==> src/rtl/spi_adc_if.sv <==
`default_nettype none
// ============================================================================
// Module   : spi_adc_if
// Brief    : ADC serial link pins (CS, SCK, SDI, SDO, SDO output-enable).
// Revision : 1.0 - initial release
// ============================================================================
interface spi_adc_if;
  logic adc_cs;
  logic adc_sck;
  logic sdata_to_adc;
  logic sdata_from_adc;
  logic sdo_oe;

  modport master (
    output adc_cs,
    output adc_sck,
    output sdata_to_adc,
    input  sdata_from_adc,
    input  sdo_oe
  );

  modport slave (
    input  adc_cs,
    input  adc_sck,
    input  sdata_to_adc,
    output sdata_from_adc,
    output sdo_oe
  );
endinterface
`default_nettype wire

==> src/rtl/spi_adc_responder.sv <==
`default_nettype none
// ============================================================================
// Module   : spi_adc_responder
// Brief    : MCP3002-style two-channel 10-bit ADC emulator on the SPI pins.
// Revision : 1.0 - initial release
// ============================================================================
module spi_adc_responder (
  input  wire        sysclk,
  input  wire        reset,
  spi_adc_if.slave   adc,
  input  wire  [9:0] ch0_value,
  input  wire  [9:0] ch1_value,
  output logic       conv_done,
  output logic [1:0] last_cmd,
  output logic [7:0] conv_count
);

  localparam logic [2:0] c_IDLE       = 3'd0;
  localparam logic [2:0] c_WAIT_START = 3'd1;
  localparam logic [2:0] c_CMD        = 3'd2;
  localparam logic [2:0] c_NULLBIT    = 3'd3;
  localparam logic [2:0] c_DATA       = 3'd4;
  localparam logic [2:0] c_TRAIL      = 3'd5;
  localparam logic [3:0] c_MSB_IDX    = 4'd9;

  logic [2:0]  r_cs_sync, r_sck_sync, r_sdi_sync;
  logic        w_cs_high, w_cs_fall, w_sck_rise, w_sck_fall, w_sdi;
  logic [2:0]  r_state, w_next_state;
  logic [1:0]  r_bit_cnt;
  logic        r_sgl, r_odd, r_msbf;
  logic [9:0]  r_sample, w_sample;
  logic [10:0] w_diff;
  logic [3:0]  r_idx;
  logic        r_d0_sent, r_lsb_phase, r_sdo, r_conv_done;
  logic [1:0]  r_last_cmd;
  logic [7:0]  r_conv_count;
  logic        w_sdo_oe;

  // Stages [0],[1] synchronise, [2] is the history flop for edge detection.
  always_ff @(posedge sysclk) begin
    if (reset) begin
      r_cs_sync  <= 3'b000;
      r_sck_sync <= 3'b000;
      r_sdi_sync <= 3'b000;
    end else begin
      r_cs_sync  <= {r_cs_sync[1:0], adc.adc_cs};
      r_sck_sync <= {r_sck_sync[1:0], adc.adc_sck};
      r_sdi_sync <= {r_sdi_sync[1:0], adc.sdata_to_adc};
    end
  end

  assign w_cs_high  = r_cs_sync[1];
  assign w_cs_fall  = ~r_cs_sync[1] & r_cs_sync[2];
  assign w_sck_rise = r_sck_sync[1] & ~r_sck_sync[2];
  assign w_sck_fall = ~r_sck_sync[1] & r_sck_sync[2];
  // SDI taken one stage later than SCK: still well inside the hold window.
  assign w_sdi      = r_sdi_sync[2];

  always_comb begin
    w_diff   = 11'd0;
    w_sample = 10'd0;
    if (r_sgl) begin
      w_sample = r_odd ? ch1_value : ch0_value;
    end else begin
      w_diff   = r_odd ? ({1'b0, ch1_value} - {1'b0, ch0_value})
                       : ({1'b0, ch0_value} - {1'b0, ch1_value});
      w_sample = w_diff[10] ? 10'd0 : w_diff[9:0];
    end
  end

  always_ff @(posedge sysclk) begin
    if (reset) r_state <= c_IDLE;
    else       r_state <= w_next_state;
  end

  always_comb begin
    w_next_state = r_state;
    if (w_cs_high) begin
      w_next_state = c_IDLE;
    end else begin
      case (r_state)
        c_IDLE:       if (w_cs_fall) w_next_state = c_WAIT_START;
        c_WAIT_START: if (w_sck_rise && w_sdi) w_next_state = c_CMD;
        c_CMD:        if (w_sck_rise && r_bit_cnt == 2'd2) w_next_state = c_NULLBIT;
        c_NULLBIT:    if (w_sck_fall) w_next_state = c_DATA;
        c_DATA: begin
          if (r_lsb_phase) begin
            if (w_sck_fall && r_idx == c_MSB_IDX) w_next_state = c_TRAIL;
          end else if (r_d0_sent && w_sck_rise && r_msbf) begin
            w_next_state = c_TRAIL;
          end
        end
        c_TRAIL:      w_next_state = c_TRAIL;
        default:      w_next_state = c_IDLE;
      endcase
    end
  end

  always_comb begin
    w_sdo_oe = 1'b0;
    if (r_state == c_DATA || r_state == c_TRAIL) w_sdo_oe = 1'b1;
  end

  assign adc.sdo_oe         = w_sdo_oe;
  assign adc.sdata_from_adc = w_sdo_oe & r_sdo;
  assign conv_done          = r_conv_done;
  assign last_cmd           = r_last_cmd;
  assign conv_count         = r_conv_count;

  always_ff @(posedge sysclk) begin
    if (reset) begin
      r_bit_cnt    <= 2'd0;
      r_sgl        <= 1'b0;
      r_odd        <= 1'b0;
      r_msbf       <= 1'b0;
      r_sample     <= 10'd0;
      r_idx        <= 4'd0;
      r_d0_sent    <= 1'b0;
      r_lsb_phase  <= 1'b0;
      r_sdo        <= 1'b0;
      r_conv_done  <= 1'b0;
      r_last_cmd   <= 2'b00;
      r_conv_count <= 8'd0;
    end else begin
      r_conv_done <= 1'b0;
      if (w_cs_high) begin
        r_bit_cnt   <= 2'd0;
        r_idx       <= 4'd0;
        r_d0_sent   <= 1'b0;
        r_lsb_phase <= 1'b0;
        r_sdo       <= 1'b0;
      end else begin
        case (r_state)
          c_WAIT_START: if (w_sck_rise && w_sdi) r_bit_cnt <= 2'd0;
          c_CMD: begin
            if (w_sck_rise) begin
              r_bit_cnt <= r_bit_cnt + 2'd1;
              case (r_bit_cnt)
                2'd0:    r_sgl <= w_sdi;
                2'd1:    r_odd <= w_sdi;
                default: begin
                  r_msbf     <= w_sdi;
                  r_sample   <= w_sample;
                  r_last_cmd <= {r_sgl, r_odd};
                end
              endcase
            end
          end
          c_NULLBIT: begin
            if (w_sck_fall) begin
              r_sdo <= 1'b0;
              r_idx <= c_MSB_IDX;
            end
          end
          c_DATA: begin
            if (r_lsb_phase) begin
              if (w_sck_fall) begin
                r_sdo <= r_sample[r_idx];
                r_idx <= r_idx + 4'd1;
              end
            end else if (!r_d0_sent) begin
              if (w_sck_fall) begin
                r_sdo <= r_sample[r_idx];
                if (r_idx == 4'd0) r_d0_sent <= 1'b1;
                else               r_idx     <= r_idx - 4'd1;
              end
            end else if (w_sck_rise) begin
              // Initiator has just sampled D0: the conversion counts as done.
              r_conv_done  <= 1'b1;
              r_conv_count <= r_conv_count + 8'd1;
              if (!r_msbf) begin
                r_lsb_phase <= 1'b1;
                r_idx       <= 4'd1;
              end
            end
          end
          c_TRAIL: if (w_sck_fall) r_sdo <= 1'b0;
          default: ;
        endcase
      end
    end
  end

endmodule
`default_nettype wire
==> src/flat_wrapper.sv <==
// flat-port wrapper written by rule: the top's interface ports become plain ports
module spi_adc_responder_flat 
  (sysclk, reset, ch0_value, ch1_value, conv_done, last_cmd, conv_count, adc_adc_cs, adc_adc_sck, adc_sdata_to_adc, adc_sdata_from_adc, adc_sdo_oe);
  spi_adc_if adc_i ();
  input  wire sysclk;
  input  wire reset;
  input  wire  [9:0] ch0_value;
  input  wire  [9:0] ch1_value;
  output logic conv_done;
  output logic [1:0] last_cmd;
  output logic [7:0] conv_count;
  input wire logic [$bits(adc_i.adc_cs)-1:0] adc_adc_cs;
  input wire logic [$bits(adc_i.adc_sck)-1:0] adc_adc_sck;
  input wire logic [$bits(adc_i.sdata_to_adc)-1:0] adc_sdata_to_adc;
  output wire logic [$bits(adc_i.sdata_from_adc)-1:0] adc_sdata_from_adc;
  output wire logic [$bits(adc_i.sdo_oe)-1:0] adc_sdo_oe;
  assign adc_i.adc_cs = adc_adc_cs;
  assign adc_i.adc_sck = adc_adc_sck;
  assign adc_i.sdata_to_adc = adc_sdata_to_adc;
  assign adc_sdata_from_adc = adc_i.sdata_from_adc;
  assign adc_sdo_oe = adc_i.sdo_oe;
  spi_adc_responder u_core (.sysclk(sysclk), .reset(reset), .adc(adc_i), .ch0_value(ch0_value), .ch1_value(ch1_value), .conv_done(conv_done), .last_cmd(last_cmd), .conv_count(conv_count));
endmodule
==> config.mk <==
export PLATFORM = ihp-sg13g2
export DESIGN_NAME = spi_adc_responder_flat
export DESIGN_NICKNAME = d
export VERILOG_FILES = /design/src/rtl/spi_adc_if.sv /design/src/rtl/spi_adc_responder.sv /design/src/flat_wrapper.sv
export SDC_FILE = /design/constraint.sdc
export NUM_CORES = 1
export LEC_CHECK = 0
export BUFFER_PORTS_ARGS = -buffer_cell sg13g2_buf_1
export CORE_UTILIZATION = 60
export CTS_BUF_LIST = sg13g2_buf_16
export DETAILED_ROUTE_END_ITERATION = 8
export PLACE_DENSITY = 0.91
export SKIP_CTS_REPAIR_TIMING = 1
export SLEW_MARGIN = 20
export SYNTH_ARGS = -nofsm -noshare
export SYNTH_HDL_FRONTEND = slang
export SYNTH_SLANG_ARGS = --single-unit
==> constraint.sdc <==
create_clock -name sysclk -period 1.75 [get_ports sysclk]
set_input_delay 0.4375 -clock sysclk [delete_from_list [all_inputs] [get_ports sysclk]]
set_output_delay 0.4375 -clock sysclk [all_outputs]
set_load 0.005 [all_outputs]
==> summary.md, run 1 <==
TritonCTS built the clock tree. The startpoint identified for the worst hold timing path is u_core.r_sck_sync[0]. Of all nets on the critical path, the largest fanout is 7. Cell internal power was estimated by the tool at 2241 µW.

Final antenna diode count: 0. The finished cells cover 7047 µm². The number of hold violations in the final report was 0; the max-fanout violation count was 0. The run gives 70.13% as the fraction of the core area covered by cells at the end of the flow.

The endpoint identified for the worst register-to-register timing path is u_core.r_sample[9]. The vias after detailed routing was 3,329. The count of inserted tapcells is 0, and the final worst setup slack is 0.1219 ns. The share of cells above drive strength 1 works out to 5.671%. The worst-case hold path end point is u_core.r_sck_sync[1]. The clock passes through at most 2 buffers. The slew of the pin with the lowest slew margin was 0.3144 ns. Static timing analysis puts the maximum clock frequency at 0.6142 GHz. The run gives 2696 µW as the total chip power. Summing every instance area after synthesis gives 6320 µm². The run finished with clean final reports. The first global-routing pass estimated 18,500 µm of wire.

The routed length per instance came out at 21.43 µm. Total of max-cap violations: 0. The switching power was 455.1 µW. The worst register-to-register path begins at u_core.r_odd. Grouping stages by cell kind, the critical path spends the most delay in simple AND/OR/NAND/NOR gates.

The tools report the static leakage as 0.2326 µW. The run gives 0 as the setup violation total in the final timing report. Setup repair after global routing left no endpoint under its margin.

The total placed instance area came out at 6623 µm². The die outline width works out to 137.6 µm. Of the available clock period, the critical path in the final layout requires 93.04%. The H-tree was split into 3 levels. Between clock sinks in the finished design, the worst skew comes to 0.004806 ns.

Counting the fill cells in the layout gives 449. The critical path is of the in -> reg type. The multi-input combinational cell area is 3522 µm², and the total buffers and inverters traversed by the critical path is 1.

The core region is 10,050 µm². The tools report the number of nets with antenna violations after routing as 0. After legalization and detailed placement, the total HPWL measured 8772 µm. Yosys attributes the largest share of cell area to dfrbpq_1 (35%), a21oi_1 (6.9%), o21ai_1 (6.9%), nor2_1 (4.2%), nand2_1 (3.8%).

Once the floorplan was initialized, standard cells occupied 62.89% of the core. Averaged over all synthesized cells, the footprint is 14.33 µm². For the pin count of the biggest net entering global routing, the log shows 9. The switching part of the total power came out at 16.88%. The endpoint required time on the critical path is 1.79 ns.

The kind of path behind the tightest hold check was reg -> reg. Count of cells along the worst hold path: 1. Across the whole layout, storage elements account for 2205 µm². The yosys synthesis warning count is 1.

Top cell type by total area after synthesis: dfrbpq_1. On the critical path, the stage with the largest delay is an instance of nand2b_1. The critical path's most frequent cell is a221oi_1. The routed design has 11,330 µm of wire. Sequential cells account for 52.2% of the total power. DRC violation count after routing: 0.

For the worst setup path, the data arrival time is 1.67 ns. The detail-routed via count per cell was 6.293; the proportion of netlist area held by the largest area contributor was 34.89%. The tools report the root buffer cell as buf_16. The tools report the total overflow reported by the global router as 0.

For the number of global-route vias before repair, the log shows 3,057. The run gives 9 as the clock buffer count from CTS. Compared with the post-synthesis result, the final layout area differs by 11.51%.

The first detailed-routing pass ran for 4 iterations. In the global route stage, overall resource usage came out at 8.287%. The count of routing violations after the opening detailed-route iteration is 184.

STA classifies the critical path endpoint as a register. The total number of placement rows came out at 26. The max-slew headroom at the worst pin is 87.46%, and the post-layout net count is 553.

The logs give 39.6% for the clock share of power and 529 for the final instance count without filler cells. Clock sink count: 45. For the max-slew violation total from the final report, the log shows 0. For the die outline area, the log shows 18,940 µm². Counting cells, the worst reg-to-reg path comes to 8.

The number of top-level pins came out at 38. The tools report the clock latency at the later pin of the worst-skew pair as 0.16 ns. The post-synthesis sequential area ratio was 34.89%. The peak per-stage delay on the critical path is 0.22 ns, and the ratio of total power to cell area is 382.6 nW/µm².

In the synthesized netlist the dominant register cell turns out to be dfrbpq_1. The number of placed cells counting well taps is 517, and the die extent in y is 137.6 µm. The number of antenna violations at the first check in global routing is 0, and the number of standard cells after synthesis is 441. Routability-driven placement finished with a final weighted congestion of 0.5004.

The signal on the critical path passes through buf_1 -> nand2b_1 -> a221oi_1 -> a221oi_1 -> and2_1 -> nor4_1 -> xor2_1 -> o21ai_1. The startpoint type of the worst setup path was an input port. Port buffering added 37 buffers. The library cell used most frequently in the layout, excluding fill and tap cells, is buf_1. The top cell types in the final layout, fill and taps aside, are buf_1 (66), a21oi_1 (48), o21ai_1 (48). For flop-to-flop paths, the worst setup slack is 0.18 ns. The number of unique standard cell types used by synthesis is 40, and the logic gate share of total power is 8.2%. Before CTS, the worst setup slack after placement is -0.04301 ns. The worst-case IR drop observed on VDD is 0.004643 V. Clock-pin slew was measured on the worst setup and hold paths at 0.02 ns. The clock period could shrink to 1.628 ns.

Synthesis inferred 45 register bits.
## power by group through the flow
stage                     Clock, µW  Sequential, µW  Combinational [µW]
after floorplan                   0            1420                 183
after global placement            0            1420                 207
after detailed placement          0            1420                 214
after CTS                      1070            1410                 216
after global routing           1110            1410                 245
final                          1070            1410                 222
## state kept, by name, summed over array words and instances, names as in the netlist, 2 cells and up
register           count
u_core.r_bit_cnt       2
u_core.conv_count      8
u_core.last_cmd        2
u_core.r_idx           4
u_core.r_sdi_sync      3
u_core.r_sample       10
u_core.r_state         3
u_core.r_sck_sync      3
u_core.r_cs_sync       3
## cell type report
cell class	instances	area share (%)
clock buffers	9	5.793
clock inverters	3	0.2317
inverters	16	1.287
multi-input cells	345	49.97
flip-flops and latches	45	31.28
tie cells	45	4.634
repair buffers	66	6.797
## worst max-delay path by stage
stage | start | to | slack (ns) | depth (start not counted)
floorplan | ch1_value[1] | u_core.r_sample[9] | 0.25 | 9
global placement | ch1_value[1] | u_core.r_sample[3] | 0.09 | 10
detailed placement | ch1_value[0] | u_core.r_sample[9] | -0.04 | 8
CTS | u_core.r_odd | u_core.r_sample[9] | 0.13 | 8
global route | ch1_value[1] | u_core.r_sample[3] | 0.01 | 10
finish | ch1_value[0] | u_core.r_sample[9] | 0.12 | 8
## cell usage after synthesis (3+ instances only)
cell and n:
a21oi_1 48, a221oi_1 6, a22oi_1 15, and2_1 12, and3_1 3, buf_1 7
buf_2 6, buf_4 13, buf_8 6, dfrbpq_1 45, inv_1 14, mux2_1 10
nand2_1 33, nand2b_1 18, nand3_1 14, nand3b_1 4, nand4_1 5, nor2_1 37
nor2_2 5, nor2b_1 24, nor2b_2 5, nor3_1 8, nor4_2 4, o21ai_1 48
or2_1 4, xnor2_1 14, xor2_1 13
## cells by family (layout without fill, tap and decap cells)
logic type      after synthesis  after routing  share of synthesized area, %
xor+xnor                     27             27                         6.202
other cells                   1             45                        0.1149
buf+inv                      50             94                         9.274
simple gates                187            187                         27.31
mux                          12             12                         4.077
compound gates              119            119                         18.14
flops                        45             45                         34.89
## per-stage QoR
step	hold slack [ns]	TNS [ns]
CTS	0.2555	0
floorplan	0.2464	0
global route	0.2637	0
finish	0.2559	0
detailed placement	0.2497	-0.04301
global placement	0.2494	0
## metal layers
| metal | vias up | wire [µm] | GRT usage [%] |
|---|---|---|---|
| Metal5 | - | 26 | 0 |
| Metal4 | 3 | 811 | 0.1950 |
| Metal3 | 179 | 4516 | 11.52 |
| Metal2 | 1468 | 5980 | 22.94 |
| Metal1 | 1679 | - | - |
Power figures use the tool's default switching activity.
==> run 2, diff against run 1 <==
--- a/config.mk
+++ b/config.mk
@@ -6,6 +6,7 @@
 export NUM_CORES = 1
 export LEC_CHECK = 0
 export BUFFER_PORTS_ARGS = -buffer_cell sg13g2_buf_1
+export CORE_ASPECT_RATIO = 2
 export CORE_UTILIZATION = 60
 export CTS_BUF_LIST = sg13g2_buf_16
 export DETAILED_ROUTE_END_ITERATION = 8
==> summary.md, run 2 (synthesized netlist as in run 1, its figures left out) <==
CTS built an H-tree with a depth of 3. Of the total power, the clock network draws 39.3%. Relative to the synthesized area, the layout overhead comes to 12.03%.

For this block, the via count after detailed routing is 3,315. The count of cells along the worst hold path was 1; the part of the total power dissipated in sequential elements was 52.4%. The routed length per instance is 21.33 µm. In the final design database the tool counted 557 nets.

The tools report the global-route wire length before repair as 18,230 µm. The slew of the pin with the lowest slew margin was 0.2507 ns. The tree is rooted in a buf_16. After detailed routing, the number of remaining DRC violations is 0. The worst path uses 91.84% of the clock period. The run gives 3,031 as the number of global-route vias before repair. Total of max-cap violations: 0.

The flow ran to the end, and the final reports show no timing, DRC or antenna violations. STA classifies the critical path endpoint as a register. After detailed routing, the total wire length is 11,370 µm. STA classifies the critical path startpoint as an input port. The clock transition at the register clock pins on the worst setup and hold paths after CTS is 0.02 ns, and the area of the core is 10,340 µm². The tools report the count of inserted tapcells as 0. The worst register-to-register path has a setup slack of 0.26 ns.

IR analysis of the VDD net gives a maximum drop of 0.004107 V. Clock skew: 0.003724 ns. The starting utilization of the core area is 61.11%.

Buffers placed on the I/O ports in this run total 37. The total number of placement rows is 38. The largest individual stage delay along the critical path comes from the cell o21ai_1. The total internal power came out at 2241 µW. Largest fanout of any net on the critical path: 6. Headroom to the max-slew limit came out at 90.00%. The ratio of total power to cell area was 379.1 nW/µm². At the later pin of the worst-skew pair, clock insertion delay measures 0.16 ns. Number of antenna violations at the first check in global routing: 0.

The share of cells above drive strength 1 was 6.004%. Critical path's most frequent cell: a221oi_1. The total iterations of the first detailed-routing run is 4. The die outline area is 19,380 µm². In the layout the commonest cells are buf_1 (68), a21oi_1 (48), o21ai_1 (48). The wire length on Metal4 is 1265 µm. Number of top-level pins: 38.

For this run, the top clock speed supported by timing is 0.6222 GHz. Category of the most critical setup path: in -> reg. The worst hold path belongs to the class reg -> reg. The largest single stage delay on the critical path is 0.20 ns. The sum of net half-perimeters after detailed placement is 9240 µm, and the total overflow reported by the global router is 0.

Global routing consumed, over all layers together, 8.374% of the routing resources. The number of hold violations in the final report is 0. The analysis attributes to net switching a power of 442.9 µW. Counting cells, the worst reg-to-reg path comes to 9.

The floorplan step set the die height to 180.1 µm. TritonCTS built the clock tree. The buffer depth of the longest clock path is 2, and the count of routing violations after the opening detailed-route iteration is 288. After filler insertion, the fill cell instance count of the layout stands at 515. Leaving out fill and tap cells, the most frequent cell in the layout is buf_1. The final instance count without filler cells was 533.

The final weighted congestion in routability-driven placement is 0.5212. Setup repair after global routing left no endpoint under its margin. The number of placed cells counting well taps is 521. The static leakage is 0.2408 µW. Logic gate share of total power: 8.2%. The detail-routed via count per cell is 6.220. For the max-slew violation total from the final report, the log shows 0. The setup TNS is 0 ns. The routed wire length on Metal3 is 3370 µm, and the final worst setup slack is 0.1429 ns. The clock net in this run drives a total of 45 sinks. The pre-CTS setup slack is -0.002441 ns, and the number of nets with antenna violations after routing is 0. Buffers inserted during clock tree synthesis total 9.

Ranked by flip-flop count, first place goes to u_core.r_sample. The setup violation total in the final timing report was 0; the number of flip-flops under the largest register name was 10. The time the worst path needs with I/O delays and setup was 1.607 ns.

The signal on the critical path passes through buf_1 -> nand2b_1 -> o21ai_1 -> a221oi_1 -> a21oi_1 -> nand3_1 -> xor2_1 -> a221oi_1 -> nor2_1. Signal arrival time at the worst endpoint: 1.65 ns. The routed length on Metal2 was 6734 µm; the pin count of the biggest net entering global routing was 9. From left edge to right edge, the die measures 107.6 µm.

The logs give 0 for the max-fanout violation count and 1.79 ns for the endpoint required time on the critical path. Net switching is 16.50% of the power. The repair_antennas step left the layout with diodes totalling 0.
[run 2: power groups by stage]
stage / Combinational (µW) / Clock (µW) / Sequential, µW
after CTS: 216 / 1070 / 1410
final: 221 / 1060 / 1410
after floorplan: 183 / 0 / 1420
after detailed placement: 215 / 0 / 1420
after global routing: 244 / 1110 / 1410
after global placement: 209 / 0 / 1420
[run 2: layout make-up]
class                           instances  area (µm²)  area share, %
Clock buffer                            9       408.2          5.766
Sequential cell                        45        2205          31.14
Tie cell                               45       326.6          4.613
Timing Repair Buffer                   70       511.7          7.227
Clock inverter                          3       16.33         0.2307
Inverter                               16       90.72          1.281
Multi-Input combinational cell        345        3522          49.74
[run 2: worst max-delay path: cells and delay by family]
kind                   cells  cell delay, ns
buffers and inverters      1            0.09
AND/OR/NAND/NOR            3            0.35
XOR/XNOR                   1            0.13
AO/OA/AOI/OAI              4            0.64
[run 2: path summary, 6_finish.rpt]
path	endpoint	startpoint
max	u_core.r_sample[7]	ch0_value[0]
min	u_core.r_sck_sync[1]	u_core.r_sck_sync[0]
max reg2reg	u_core.r_sample[7]	u_core.r_odd
min reg2reg	u_core.r_sck_sync[1]	u_core.r_sck_sync[0]
[run 2: stage by stage]
stage | hold slack, ns | total power (µW) | instance area [µm²] | util [%]
floorplan | 0.2464 | 1599 | 6639 | -
global placement | 0.2473 | 1627 | 6655 | 64.35
detailed placement | 0.2502 | 1633 | 6655 | 64.35
CTS | 0.2538 | 2695 | 7080 | 68.46
global route | 0.2620 | 2761 | 7080 | 68.46
finish | 0.2542 | 2684 | 7080 | 68.46
[run 2: routing by layer]
layer | up-vias | part of all wire, % | GRT usage [%]
Metal5 | - | 0 | 0
Metal4 | 0 | 11 | 1.524
Metal3 | 173 | 30 | 8.257
Metal2 | 1452 | 59 | 25.34
Metal1 | 1690 | - | -
==> run 3, diff against run 2 <==
--- a/config.mk
+++ b/config.mk
@@ -5,9 +5,10 @@
 export SDC_FILE = /design/constraint.sdc
 export NUM_CORES = 1
 export LEC_CHECK = 0
+export ABC_AREA = 1
 export BUFFER_PORTS_ARGS = -buffer_cell sg13g2_buf_1
 export CORE_ASPECT_RATIO = 2
-export CORE_UTILIZATION = 60
+export CORE_UTILIZATION = 59
 export CTS_BUF_LIST = sg13g2_buf_16
 export DETAILED_ROUTE_END_ITERATION = 8
 export PLACE_DENSITY = 0.91
==> constraint.sdc (replaced) <==
create_clock -name sysclk -period 1.75 [get_ports sysclk]
set_input_delay 0.2625 -clock sysclk [delete_from_list [all_inputs] [get_ports sysclk]]
set_output_delay 0.2625 -clock sysclk [all_outputs]
set_load 0.005 [all_outputs]
==> summary.md, run 3 <==
The net count of the finished layout is 565. The die is 102.8 µm wide. The pre-antenna-repair detailed-routing pass consisted of 4 iterations. The max-slew violation total from the final report was 0; the clock latency at the later pin of the worst-skew pair was 0.16 ns. Summed over all nets, the switching power comes to 618.4 µW. Entering global routing, the biggest net connects 9 pins.

Across the run, the number of max-cap violations was 0. The share of cells above drive strength 1 came out at 4.251%. The critical path endpoint category was a register. Among all cell types in the netlist, the one instantiated most often is nand2_1. The count of cells in the finished layout, fillers not included, comes to 541. Of all nets on the critical path, the largest fanout is 8. The count of port buffers added during placement is 37, and the post-synthesis area per instance is 12.28 µm². Largest register by flop count: u_core.r_sample. STA classifies the critical path startpoint as a register. For the number of unique standard cell types used by synthesis, the log shows 25. For the endpoint required time on the critical path, the log shows 1.78 ns. The max-fanout violation count came out at 0. Setup repair after global routing left no endpoint under its margin. The number of antenna violations at the first check in global routing came out at 0. Fmax: 0.6387 GHz. The repair_antennas step left the layout with diodes totalling 0. In the layout the commonest cells are nand2_1 (80), inv_1 (60), nor2_1 (58). The run finished with clean final reports.

The startpoint of the most critical hold path is adc_sdata_to_adc. The fraction of the core area covered by cells at the end of the flow was 72.92%. The tools report the sum of net half-perimeters after detailed placement as 8133 µm.

The root buffer cell was buf_16. The total internal power was 2341 µW; the number of flip-flops and latches in the synthesized netlist was 45. Counting every instance in the synthesized netlist gives 442.

The die covers 17,550 µm². Of the post-synthesis cell area, the dominant cell type holds 40.61%. For the max-slew headroom at the worst pin, the log shows 87.15%. The final routed wirelength across all metal layers was 10,040 µm; the DRC violation count after routing was 0.

The library cell used most frequently in the layout, excluding fill and tap cells, is nand2_1. The register-to-register path setup slack is 0.18 ns. The most used flip-flop cell after synthesis is dfrbpq_1. The worst supply voltage drop on vdd was 0.006526 V. Summing the sequential cell areas from Yosys gives 40.61% of the chip area.

The worst register-to-register path begins at u_core.r_state[1]. The die extent in y was 170.7 µm. In this run the static leakage power is 0.1814 µW.

The area added between synthesis and finish works out to 19.42%. The vias after detailed routing came out at 2,999. The buffer depth of the longest clock path was 2. In the finished design, the share of the clock period the worst path needs comes to 89.46%.

Number of global-route vias before repair: 2,788. Setup violations remaining at the end of the flow were counted as 0. Yosys synthesis warning count: 1. The tools report the clock skew as 0.003166 ns. The detail-routed via count per cell came out at 5.543. Of the total power, registers draw 50.3%.

The total overflow left after global routing is 0. The tree built by TritonCTS fans out to 45 sinks. By area the synthesized netlist is led by dfrbpq_1 (41%), nand2_1 (11%), a21oi_1 (9.2%), nor2_1 (7.8%), o21ai_1 (7.0%). Per report_power, the clock group accounts for 35.7% of the total. The switching part of the total power works out to 20.90%. Once the floorplan was initialized, standard cells occupied 61.06% of the core. The clock transition at the register clock pins on the worst setup and hold paths after CTS is 0.02 ns, and the global-route usage over all layers is 8.375%.

The clock buffer count from CTS came out at 9. Of all cell types, the one taking the most synthesized area is dfrbpq_1. By startpoint and endpoint, the worst setup path is classified as reg -> reg. By count the netlist is led by nand2_1 (80), nor2_1 (58), inv_1 (57), a21oi_1 (55), dfrbpq_1 (45). The register with the most flip-flops in the layout has 10 of them. The total number of placement rows came out at 35. The tools report the global-route wire length before repair as 16,390 µm. The worst path needs 1.566 ns of the cycle, external delays included. TritonCTS built the clock tree. Combinational logic is responsible for 14.0% of the overall power.

Across the placement rows, the number of tap cells is 0. At the pin with the least slew margin, the transition time is 0.3222 ns. After synthesis the cells add up to 5429 µm². The setup TNS is 0 ns, and the number of H-tree levels is 3. At the worst endpoint, the arrival time is 1.60 ns.

Routability-driven placement finished with a final weighted congestion of 0.4925. The number of placed cells counting well taps was 529; the ratio of total power to cell area was 456.5 nW/µm². For this block, the initial DRC count from the detailed router was 181.

The critical path starts at u_core.r_state[1]. The detail route stage leaves a number of antenna-violating nets equal to 0. The logs give 0 for the number of hold violations in the final report and 8891 µm² for the area of the core. After detailed routing, the average wire length per cell comes to 18.56 µm. Pin placement for this block handled 38 I/O pins.

The worst hold path belongs to the class in -> reg.
==> run 3: cell count changes after synthesis, moves of 8 or more <==
| cell | previous run | this run |
|---|---|---|
| nand2_1 | 33 | 80 |
| inv_1 | 14 | 57 |
| nor2_1 | 37 | 58 |
| buf_4 | 13 | 0 |
| nand3_1 | 14 | 27 |
| nor2b_1 | 24 | 11 |
| and2_1 | 12 | 0 |
| a22oi_1 | 15 | 4 |
| xor2_1 | 13 | 2 |
| nand2b_1 | 18 | 9 |
| mux2_1 | 10 | 2 |
==> run 3: worst max-delay path: stages (launching register included) <==
cell and delay [ns]:
dfrbpq_1 0.23, nor2_2 0.12, nand2_2 0.15, nor2_2 0.09, inv_2 0.06, nor2_2 0.10
nand3_1 0.10, inv_2 0.06, nand2_2 0.05, inv_2 0.05, nand2_2 0.05, nor2b_2 0.08
nand2_2 0.08, nor2b_2 0.08, o21ai_1 0.07, a21oi_1 0.07
==> run 3: power groups by stage <==
stage          clock network (µW)  registers (µW)  logic, µW
2_1_floorplan                   0            1490        305
3_3_place_gp                    0            1500        384
3_5_place_dp                    0            1500        400
4_1_cts                      1070            1490        408
5_1_grt                      1110            1490        467
6_report                     1060            1490        414
==> run 3: cell type report <==
| class | instances | area [µm²] |
|---|---|---|
| Clock buffer | 9 | 408.2 |
| Clock inverter | 3 | 16.33 |
| Fill cell | 435 | 2408 |
| Inverter | 62 | 350.2 |
| Multi-Input combinational cell | 324 | 2792 |
| Sequential cell | 45 | 2205 |
| Tie cell | 45 | 326.6 |
| Timing Repair Buffer | 53 | 384.7 |
==> run 3: final timing paths <==
path | endpoint | cells after the start
worst min register to register | u_core.r_sck_sync[1] | 1
worst max-delay path | u_core.conv_count[7] | 15
worst min-delay path | u_core.r_sdi_sync[0] | 2
worst max register to register | u_core.conv_count[7] | 15
==> run 3: kinds of logic after synthesis <==
group / count (synthesis) / share of synthesized area, %
AOI/OAI and AO/OA: 102 / 17.24
DFF: 45 / 40.61
and+or+nand+nor: 211 / 31.12
other: 1 / 0.1337
xor gates and xnor gates: 9 / 2.406
muxes: 2 / 0.6685
buffers and inverters: 72 / 7.821
==> run 3: metrics by stage <==
step / hold WS, ns / power [µW] / cell area [µm²] / setup slack (ns)
5_1_grt: 0.2425 / 3065 / 6483 / 0.01897
3_5_place_dp: 0.2559 / 1899 / 6058 / 0.1251
2_1_floorplan: 0.2464 / 1795 / 5748 / 0.4361
6_report: 0.2500 / 2959 / 6483 / 0.1844
4_1_cts: 0.2310 / 2964 / 6483 / 0.1937
3_3_place_gp: 0.2510 / 1882 / 6058 / 0.1878
==> run 3: metal layers <==
metal	vias to the layer above	track usage, %	wire length [µm]
Metal5	-	0	0
Metal4	0	1.810	926
Metal3	126	8.289	2957
Metal2	1258	26.39	6158
Metal1	1615	-	-
